--- src/rtl/urv_defs.sv ---
// uRV shared definitions: stage indices and pipeline-control FSM states.
package urv_defs;

  localparam int URV_STAGE_F = 0;
  localparam int URV_STAGE_D = 1;
  localparam int URV_STAGE_X = 2;
  localparam int URV_STAGE_W = 3;

  typedef enum logic [1:0] {
    URV_ST_RUN    = 2'd0,
    URV_ST_DRAIN  = 2'd1,
    URV_ST_HALTED = 2'd2
  } urv_state_e;

endpackage

--- src/rtl/urv_kill_shadow.sv ---
// uRV kill shadow: stall-gated shift of branch/trap events
// and the per-stage kill OR-tree up to the resolving stage.
module urv_kill_shadow #(
  parameter int g_num_stages = 4,
  parameter int g_bra_stage  = 2
) (
  input  logic                    clk_i,
  input  logic                    rst_i,
  input  logic                    sh0_i,
  input  logic                    adv_i,
  output logic [g_num_stages-1:0] kill_o,
  output logic                    busy_o
);

  localparam int B = g_bra_stage;

  logic [B:0]   sh;
  logic [B-1:0] sh_q;
  logic [B-1:0] sh_d;

  assign sh     = {sh_q, sh0_i};
  assign busy_o = |sh;

  always_comb begin
    sh_d = sh_q;
    if (adv_i) sh_d = sh[B-1:0];
  end

  always_ff @(posedge clk_i) begin
    if (rst_i) sh_q <= '0;
    else       sh_q <= sh_d;
  end

  // stage k is killed while any event sits at depth 0..k
  always_comb begin
    logic acc;
    acc    = sh[0];
    kill_o = '0;
    for (int k = 1; k <= B; k++) begin
      acc       = acc | sh[k];
      kill_o[k] = acc;
    end
  end

endmodule

--- src/rtl/urv_pipe_ctrl.sv ---
// uRV pipeline control: stall merge, kill shadow, halt/drain FSM
// and stall-cycle performance counter.
module urv_pipe_ctrl
  import urv_defs::*;
#(
  parameter int                    g_num_stages      = 4,
  parameter int                    g_bra_stage       = 2,
  parameter logic [g_num_stages-1:0] g_self_stall_mask = 4'b0100,
  parameter int                    g_perf_width      = 32
) (
  input  logic                    clk_i,
  input  logic                    rst_i,
  input  logic [g_num_stages-1:0] stall_req_i,
  input  logic [g_num_stages-1:0] stage_valid_i,
  input  logic                    branch_take_i,
  input  logic                    flush_i,
  input  logic                    halt_req_i,
  input  logic                    resume_i,
  output logic [g_num_stages-1:0] stall_o,
  output logic [g_num_stages-1:0] kill_o,
  output logic                    fetch_hold_o,
  output logic                    halted_o,
  output logic [g_perf_width-1:0] stall_cycles_o
);

  localparam int N = g_num_stages;

  urv_state_e            state_q, state_d;
  logic                  empty_q, empty_d;
  logic [g_perf_width-1:0] cnt_q, cnt_d;
  logic                  sh_busy;
  logic                  pipe_empty;

  // a stage stalls when any younger-side stage downstream requests
  always_comb begin
    logic above;
    above   = 1'b0;
    stall_o = '0;
    for (int k = N - 1; k >= 0; k--) begin
      stall_o[k] = above | (g_self_stall_mask[k] & stall_req_i[k]);
      above      = above | stall_req_i[k];
    end
  end

  urv_kill_shadow #(
    .g_num_stages (N),
    .g_bra_stage  (g_bra_stage)
  ) u_shadow (
    .clk_i  (clk_i),
    .rst_i  (rst_i),
    .sh0_i  (branch_take_i | flush_i),
    .adv_i  (!stall_o[g_bra_stage]),
    .kill_o (kill_o),
    .busy_o (sh_busy)
  );

  assign pipe_empty = (stage_valid_i == '0) && !sh_busy;

  always_comb begin
    state_d = state_q;
    empty_d = pipe_empty;
    cnt_d   = cnt_q;
    unique case (state_q)
      URV_ST_RUN:    if (halt_req_i) state_d = URV_ST_DRAIN;
      URV_ST_DRAIN:  if (pipe_empty && empty_q) state_d = URV_ST_HALTED;
      URV_ST_HALTED: if (resume_i) state_d = URV_ST_RUN;
      default:       state_d = URV_ST_RUN;
    endcase
    if (stall_o[URV_STAGE_F] && state_q != URV_ST_HALTED)
      cnt_d = cnt_q + g_perf_width'(1);
  end

  always_ff @(posedge clk_i) begin
    if (rst_i) begin
      state_q <= URV_ST_RUN;
      empty_q <= 1'b0;
      cnt_q   <= '0;
    end else begin
      state_q <= state_d;
      empty_q <= empty_d;
      cnt_q   <= cnt_d;
    end
  end

  assign fetch_hold_o   = state_q != URV_ST_RUN;
  assign halted_o       = state_q == URV_ST_HALTED;
  assign stall_cycles_o = cnt_q;

endmodule

--- config.mk ---
export PLATFORM = asap7
export DESIGN_NAME = urv_pipe_ctrl
export DESIGN_NICKNAME = d
export VERILOG_FILES = /design/src/rtl/urv_defs.sv /design/src/rtl/urv_kill_shadow.sv /design/src/rtl/urv_pipe_ctrl.sv
export SDC_FILE = /design/constraint.sdc
export NUM_CORES = 1
export LEC_CHECK = 0
export BUFFER_PORTS_ARGS = -buffer_cell BUFx2_ASAP7_75t_R
export CAP_MARGIN = 10
export CORE_MARGIN = 1.5
export CORE_UTILIZATION = 49
export CORNER = BC
export CTS_CLUSTER_DIAMETER = 40
export DETAILED_ROUTE_END_ITERATION = 16
export GPL_ROUTABILITY_DRIVEN = 0
export PLACE_DENSITY = 0.87
export SETUP_SLACK_MARGIN = 20.0
export SKIP_LAST_GASP = 1
export SYNTH_ARGS = -nofsm -noshare
export SYNTH_HDL_FRONTEND = slang
export SYNTH_SLANG_ARGS = --single-unit
export TNS_END_PERCENT = 10
--- constraint.sdc ---
# times in ps, capacitances in fF
create_clock -name clk_i -period 200 [get_ports clk_i]
set_input_delay 0 -clock clk_i [delete_from_list [all_inputs] [get_ports clk_i]]
set_output_delay 0 -clock clk_i [all_outputs]
set_load 2 [all_outputs]
==> summary by stage, run 1 <==
Synthesis
The area fraction of the dominant cell type after synthesis is 37.3%. Synthesis inferred 37 register bits. INVx1_ASAP7_75t_R is the most common cell in the netlist. By area the synthesized netlist is led by DFFHQNx1_ASAP7_75t_R (37%), XNOR2x2_ASAP7_75t_R (7.8%), AND2x2_ASAP7_75t_R (6.3%). The synthesized area per cell is 0.125 um2. Sequential elements use 37.3% of the synthesized area. Of all cell types, the one taking the most synthesized area is DFFHQNx1_ASAP7_75t_R.

After technology mapping, the gate count stands at 232. The commonest cells after synthesis are INVx1_ASAP7_75t_R (39), DFFHQNx1_ASAP7_75t_R (37), AND2x2_ASAP7_75t_R (21), OR3x1_ASAP7_75t_R (18), OR4x1_ASAP7_75t_R (18). After synthesis the cells add up to 29.0 um2. The prevailing post-synth register cell is DFFHQNx1_ASAP7_75t_R.

The number of warning messages in the yosys log is 1. Synthesis instantiated 26 different standard cells from the library. The post-synthesis async set-or-reset flop share is 0%.

Global routing
The first global-routing pass estimated 983 um of wire. The via count of the first global-routing pass is 2255. Entering global routing, the biggest net connects 26 pins. The global router's overall resource usage is 6.68%. The total overflow reported by the global router is 0.

Route
The count of unresolved DRC violations after routing is 0. The via count is 2338. The first routing iteration left 40 violations. Detailed routing placed a total of 69 um of wire on M4.

The mean routed wirelength per cell is 1.60 um. The total detailed-routing wirelength is 618 um. The via count normalized by instance count is 6.04. For this block, wires on M2 add up to 216 um. Wire segments on M3 add up to 311 um in the final route.

The number of iterations in the first detailed-routing pass is 2. The count of nets left with antenna violations once routing finished came out at 0.

Cells and area
Relative to the synthesized area, the layout overhead comes to 32.5%. Once layout is complete, the utilization of the core stands at 66.2%. Cells with a size suffix above 1 make up 51.4% of the layout. With fillers left out, the area of the finished cells amounts to 38.4 um2. The non-filler instance count after layout is 387. The number of antenna diodes in the final layout is 0.

The number of nets in the layout is 344.

Die
Measured along the x axis, the die boundary spans 10.7 um. The number of I/O pins is 56. The die height is 10.7 um. The core box area is 58.0 um2. The initial cell density of the core is 49.9%.

The floorplan step defined a die boundary enclosing 114 um2. The number of standard-cell rows in the floorplan is 28.

CTS
The cell sitting at the root of the clock tree is a BUFx2_ASAP7_75t_R. The maximum root-to-sink buffer count is 2. Counting the buffers created by CTS gives 5. At the later pin of the worst-skew pair, clock insertion delay measures 39 ps. The number of H-tree levels is 2. TritonCTS built the clock tree. Clock-pin slew was measured on the worst setup and hold paths at 26 ps. The total clock sinks is 37.

Worst setup path
Data on the critical path is required at its endpoint by 231 ps. The worst setup path is launched from a register. The worst-case register-to-register setup slack is 1 ps. In this run the worst path has a maximum fanout of 6. The start-to-end type of the worst setup path is reg -> reg. The worst setup path is captured at a register. The endpoint arrival time on the critical path is 230 ps.

STA
For this run, the top clock speed supported by timing is 5030 MHz. The hold violation total from the final report is 0. The final-report setup violation count is 0.

The final max-slew violation count was 0. The relative max-transition margin is 85.6%. In the finished design, the share of the clock period the worst path needs comes to 99.5%. On the final layout, the worst hold slack is 1.52 ps. Setup repair after global routing could not meet its margin everywhere. The least setup slack across all paths after layout is 1.03 ps. On the final layout, the worst clock skew is 4.10 ps.

The final period demand of the worst path is 199 ps. In the final timing run, aggregate negative setup slack is 0 ps. The measured slew at the worst slew-check pin is 46.0 ps.

Power and ir drop
The power density relative to cell area is 12800 nW/um2. In this run the static leakage power is 28.5 nW. The peak supply drop is 3.23 mV. Summing internal, switching and leakage power gives 0.492 mW.

Run status
The flow ran to the end, and the final reports show no timing, DRC or antenna violations.

Placed design
The placement-stage worst setup slack is -5.67 ps. The final HPWL from detailed placement is 481 um. The total instance count after detailed placement is 356. Once placement finished, the instance area stood at 35.9 um2. The count of port buffers added during placement is 51.

Flow run
The number of maximum-capacitance constraint violations is 0.

Worst hold path
The worst hold path belongs to the class in -> reg.
-- cell families after synthesis --
logic type / after synthesis / synth area share, %
buf+inv: 52 / 9.42
compound gates: 23 / 9.11
flops: 37 / 37.3
other cells: 1 / 0.151
xor+xnor: 19 / 10.8
simple gates: 100 / 33.3
-- area by class of cell --
| cell class | count | area [um2] |
|---|---|---|
| flip-flops and latches | 37 | 10.8 |
| multi-input cells | 143 | 15.5 |
| well taps | 56 | 1.63 |
| fillers | 319 | 19.6 |
| inverters | 39 | 1.71 |
| tie cells | 3 | 0.131 |
| clock buffers | 7 | 0.554 |
| clock inverters | 1 | 0.0729 |
| repair buffers | 101 | 7.95 |
-- per-layer routing --
metal  global-route usage, %  part of all wire (%)  up-vias
M1                         -                     -      958
M2                      13.1                    35     1201
M3                      13.9                    50      144
M4                      3.16                    11       35
M5                      2.34                   3.2        0
M6                         0                     0        0
M7                         0                     0        -
-- cells in the final DEF, fill, tap and decap left out, types with 2 or more instances in the layout --
| cell | instances |
|---|---|
| AND2x2_ASAP7_75t_R | 21 |
| AND3x1_ASAP7_75t_R | 9 |
| AO21x1_ASAP7_75t_R | 2 |
| AOI21x1_ASAP7_75t_R | 4 |
| BUFx2_ASAP7_75t_R | 71 |
| BUFx3_ASAP7_75t_R | 35 |
| DFFHQNx1_ASAP7_75t_R | 37 |
| INVx1_ASAP7_75t_R | 39 |
| NAND2x1_ASAP7_75t_R | 3 |
| NOR2x1_ASAP7_75t_R | 2 |
| OA211x2_ASAP7_75t_R | 3 |
| OA21x2_ASAP7_75t_R | 2 |
| OAI21x1_ASAP7_75t_R | 11 |
| OR2x2_ASAP7_75t_R | 9 |
| OR2x4_ASAP7_75t_R | 2 |
| OR3x1_ASAP7_75t_R | 19 |
| OR3x2_ASAP7_75t_R | 2 |
| OR3x4_ASAP7_75t_R | 2 |
| OR4x1_ASAP7_75t_R | 18 |
| OR4x2_ASAP7_75t_R | 4 |
| OR5x1_ASAP7_75t_R | 8 |
| TIELOx1_ASAP7_75t_R | 3 |
| XNOR2x1_ASAP7_75t_R | 5 |
| XNOR2x2_ASAP7_75t_R | 14 |
-- critical path, stage by stage (launching register included) --
cell and delay, ps:
DFFHQNx1_ASAP7_75t_R 42, OR4x2_ASAP7_75t_R 37, OR4x1_ASAP7_75t_R 34, OR3x2_ASAP7_75t_R 34, BUFx3_ASAP7_75t_R 17, NOR3x1_ASAP7_75t_R 9, OA21x2_ASAP7_75t_R 16
-- worst paths after layout --
path	endpoint	cells after the start	start
worst min register to register	stall_cycles_o[3]	2	stall_cycles_o[2]
worst max register to register	stall_cycles_o[27]	6	stall_cycles_o[6]
worst max-delay path	stall_cycles_o[27]	6	stall_cycles_o[6]
worst min-delay path	stall_cycles_o[1]	5	stall_req_i[1]
-- power breakdown --
part	switching [mW]	internal, mW	total (mW)
clock	0.0950	0.0549	0.150
sequential	0.00228	0.282	0.284
combinational	0.0266	0.0310	0.0577
total	0.124	0.368	0.492
-- timing repair --
item,in CTS,in global routing
resized for setup,0,1
pin swaps,5,5
endpoints found under the hold margin,10,1
hold buffers,13,1
setup buffers,2,6
gates cloned,1,0
endpoints found under the setup margin,20,24
-- flip-flops by register name, indices dropped and copies added (netlist names) --
name,flops
u_shadow.sh_q,2
empty_q,1
stall_cycles_o,32
state_q,2
No activity file was read; power rests on OpenSTA's default activity.
==> inputs of run 2 (changes only) <==
--- a/config.mk
+++ b/config.mk
@@ -5,17 +5,17 @@
 export SDC_FILE = /design/constraint.sdc
 export NUM_CORES = 1
 export LEC_CHECK = 0
+export ABC_CLOCK_PERIOD_IN_PS = 190
 export BUFFER_PORTS_ARGS = -buffer_cell BUFx2_ASAP7_75t_R
 export CAP_MARGIN = 10
 export CORE_MARGIN = 1.5
-export CORE_UTILIZATION = 49
+export CORE_UTILIZATION = 51
 export CORNER = BC
 export CTS_CLUSTER_DIAMETER = 40
 export DETAILED_ROUTE_END_ITERATION = 16
 export GPL_ROUTABILITY_DRIVEN = 0
 export PLACE_DENSITY = 0.87
 export SETUP_SLACK_MARGIN = 20.0
-export SKIP_LAST_GASP = 1
 export SYNTH_ARGS = -nofsm -noshare
 export SYNTH_HDL_FRONTEND = slang
 export SYNTH_SLANG_ARGS = --single-unit
==> constraint.sdc (replaced) <==
# times in ps, capacitances in fF
create_clock -name clk_i -period 190 [get_ports clk_i]
set_input_delay 0 -clock clk_i [delete_from_list [all_inputs] [get_ports clk_i]]
set_output_delay 0 -clock clk_i [all_outputs]
set_load 2 [all_outputs]
==> summary by stage, run 2 (synthesized netlist as in run 1, its figures left out) <==
Run status
The flow ran to the end, but the final reports show violations. The final reports fail on negative setup slack.

STA
The hold violation total from the final report is 0 (unchanged). The final max-slew violation count is 0 (unchanged). The final period demand of the worst path is 195 ps (-3.90 ps).

The worst clock skew came to 2.84 ps (-1.26 ps). The least setup slack across all paths after layout is -5.07 ps (-6.10 ps). The share of the clock period used by the worst path after layout is 103% (+3.2 points). The final-report setup violation count is 6 (+6). The measured slew at the worst slew-check pin was 60.1 ps (+14.2 ps). The maximum achievable frequency is 5130 MHz (+2.0%). Setup repair after global routing could not meet its margin everywhere. The relative max-transition margin was 81.2% (-4.4 points).

Worst setup path
The maximum fanout count along the critical path is 6 (unchanged). The worst setup path is launched from a register. The data required time at the worst endpoint is 222 ps (-9 ps). The origin of the critical flop-to-flop path is stall_cycles_o[6].

The critical path endpoint category is a register. The start-to-end type of the worst setup path is reg -> reg. The endpoint arrival time on the critical path is 227 ps (-3 ps). The destination of the worst register-to-register timing path is stall_cycles_o[27]. The worst-case register-to-register setup slack was -5 ps (-6 ps).

The cell depth of the worst flop-to-flop path is 6 (unchanged).

CTS
CTS placed an instance of BUFx2_ASAP7_75t_R at the clock tree root. The CTS tree is built. The source-to-sink clock delay at the later pin of the worst-skew pair is 39 ps (about the same).

The total clock sinks is 37 (unchanged). The clock-pin transition on the worst setup and hold timing paths is 25 ps (about the same). The clock buffer count from CTS was 5 (unchanged). The maximum root-to-sink buffer count is 2 (unchanged). The number of H-tree levels is 2 (unchanged).

Die
The die height is 10.5 um (-1.4%). The number of I/O pins is 56 (unchanged). The initial cell density of the core came to 52.9% (+3.0 points).

The overall die width came to 10.5 um (-1.4%). The area of the die is 111 um2 (-2.8%). The number of standard-cell rows in the floorplan is 27 (-3.6%). The core box area came to 54.7 um2 (-5.6%).

Global routing
The global-route wire length before repair came to 1.05 mm (+6.9%). The global router's overall resource usage is 7.29% (+0.60 points). The total overflow reported by the global router came to 0 (unchanged).

The via count of the first global-routing pass is 2389 (+5.9%). The pin count of the biggest net entering global routing is 22 (-15%).

Power and ir drop
The peak supply drop is 4.28 mV (+33%). The static leakage power was 29.2 nW (+2.5%). The power density relative to cell area is 14300 nW/um2 (+12%). The total chip power is 0.556 mW (+13%).

Placed design
The total instance count after detailed placement came to 361 (+1.4%). The count of port buffers added during placement is 51 (unchanged). The final HPWL from detailed placement is 480 um (-0.17%).

The post-placement cell area is 36.5 um2 (+1.7%). The placement-stage worst setup slack came to -8.33 ps (-2.66 ps).

Route
The number of iterations in the first detailed-routing pass is 4 (+2). Routed signal wires occupy layers up through M5. The number of DRC violations after detailed-routing iteration 0 is 38 (-5.0%). The total detailed-routing wirelength is 636 um (+2.9%).

The M4 wire length came to 74 um (+7.2%). The via count normalized by instance count is 6.22 (+2.9%). The length of routed M3 wiring was 320 um (+2.9%). The wire length on M2 is 213 um (-1.4%). The mean routed wirelength per cell is 1.64 um (+2.6%). The residual antenna-violating net count after detailed routing is 0 (unchanged).

The via count is 2412 (+3.2%). The count of unresolved DRC violations after routing is 0 (unchanged).

Cells and area
The growth of design area from synthesis to finish is 34.0%. Leaving out fill and tap cells, the most frequent cell in the layout is BUFx2_ASAP7_75t_R. The number of nets in the layout is 347 (+0.87%).

The non-filler instance count after layout is 388 (+0.26%). The number of flip-flops in the largest register was 32 (unchanged). The final instance area was 38.8 um2 (+1.1%). The count of antenna diodes in the layout is 0 (unchanged). In the layout the commonest cells are BUFx2_ASAP7_75t_R (71), INVx1_ASAP7_75t_R (39), DFFHQNx1_ASAP7_75t_R (37), BUFx3_ASAP7_75t_R (35), AND2x2_ASAP7_75t_R (21). The proportion of layout cells with a drive suffix above 1 is 51.8% (+0.44 points).

Worst hold path
The startpoint of the most critical hold path is flush_i. The end point of the most critical hold path is empty_q. The hold-critical path depth is 5 (unchanged).

The class of the most critical hold timing path is in -> reg.

Flow run
The number of maximum-capacitance constraint violations came to 0 (unchanged).
run 2: changes by cell type in the layout (fill, tap and decap cells not counted), sizes merged:
cell,change
INV,-1
BUF,+4
run 2: layout make-up:
type	instances	area, um2
clock buffers	8	0.831
multi-input cells	143	15.5
repair buffers	104	8.28
inverters	39	1.71
fillers	277	15.9
flip-flops and latches	37	10.8
tie cells	3	0.131
well taps	54	1.57
run 2: worst max path at each step:
stage / slack, ps / end / startpoint / cells after the start
after CTS: -3 / stall_cycles_o[13] / stall_cycles_o[4] / 6
after detailed placement: -8 / stall_cycles_o[27] / stall_cycles_o[5] / 6
after floorplan: -16 / stall_cycles_o[23] / stall_cycles_o[6] / 6
final: -5 / stall_cycles_o[27] / stall_cycles_o[6] / 6
after global routing: -10 / stall_cycles_o[27] / stall_cycles_o[4] / 6
after global placement: -6 / stall_cycles_o[27] / stall_cycles_o[5] / 6
run 2: worst max-delay path: stages (launching register included):
cell                  delay [ps]
DFFHQNx1_ASAP7_75t_R          41
OR4x2_ASAP7_75t_R             36
OR4x1_ASAP7_75t_R             34
OR3x2_ASAP7_75t_R             33
BUFx3_ASAP7_75t_R             17
NOR3x1_ASAP7_75t_R             9
OA21x2_ASAP7_75t_R            17
run 2: power breakdown:
part | switching, mW | internal, mW | leakage, nW | total [mW]
registers | 0.00216 | 0.297 | 6.08 | 0.299
clock network | 0.101 | 0.0962 | 0.620 | 0.197
logic | 0.0283 | 0.0324 | 22.5 | 0.0607
run 2: metrics by stage:
stage / hold slack [ps] / util, % / setup TNS (ps)
final: 3.59 / 70.9 / -18.6
after CTS: 1.88 / 70.9 / -9.47
after global placement: 16.1 / 66.7 / -24.1
after global routing: 2.46 / 70.9 / -59.1
after floorplan: 7.96 / - / -161
after detailed placement: 16.7 / 66.7 / -36.8
run 2: timing repair:
| action | in CTS | in global routing |
|---|---|---|
| endpoints found under the setup margin | 27 | 28 |
| resized for setup | 1 | 0 |
| pin swaps | 10 | 7 |
| endpoints found under the hold margin | 8 | 0 |
| hold buffers | 14 | 0 |
| setup buffers | 3 | 0 |
| cloned | 2 | 0 |
run 2: layer usage:
| layer | vias to the layer above | GRT usage [%] |
|---|---|---|
| M5 | 0 | 2.64 |
| M7 | - | 0 |
| M2 | 1240 | 13.9 |
| M1 | 964 | - |
| M6 | 0 | 0 |
| M4 | 36 | 3.47 |
| M3 | 172 | 15.3 |
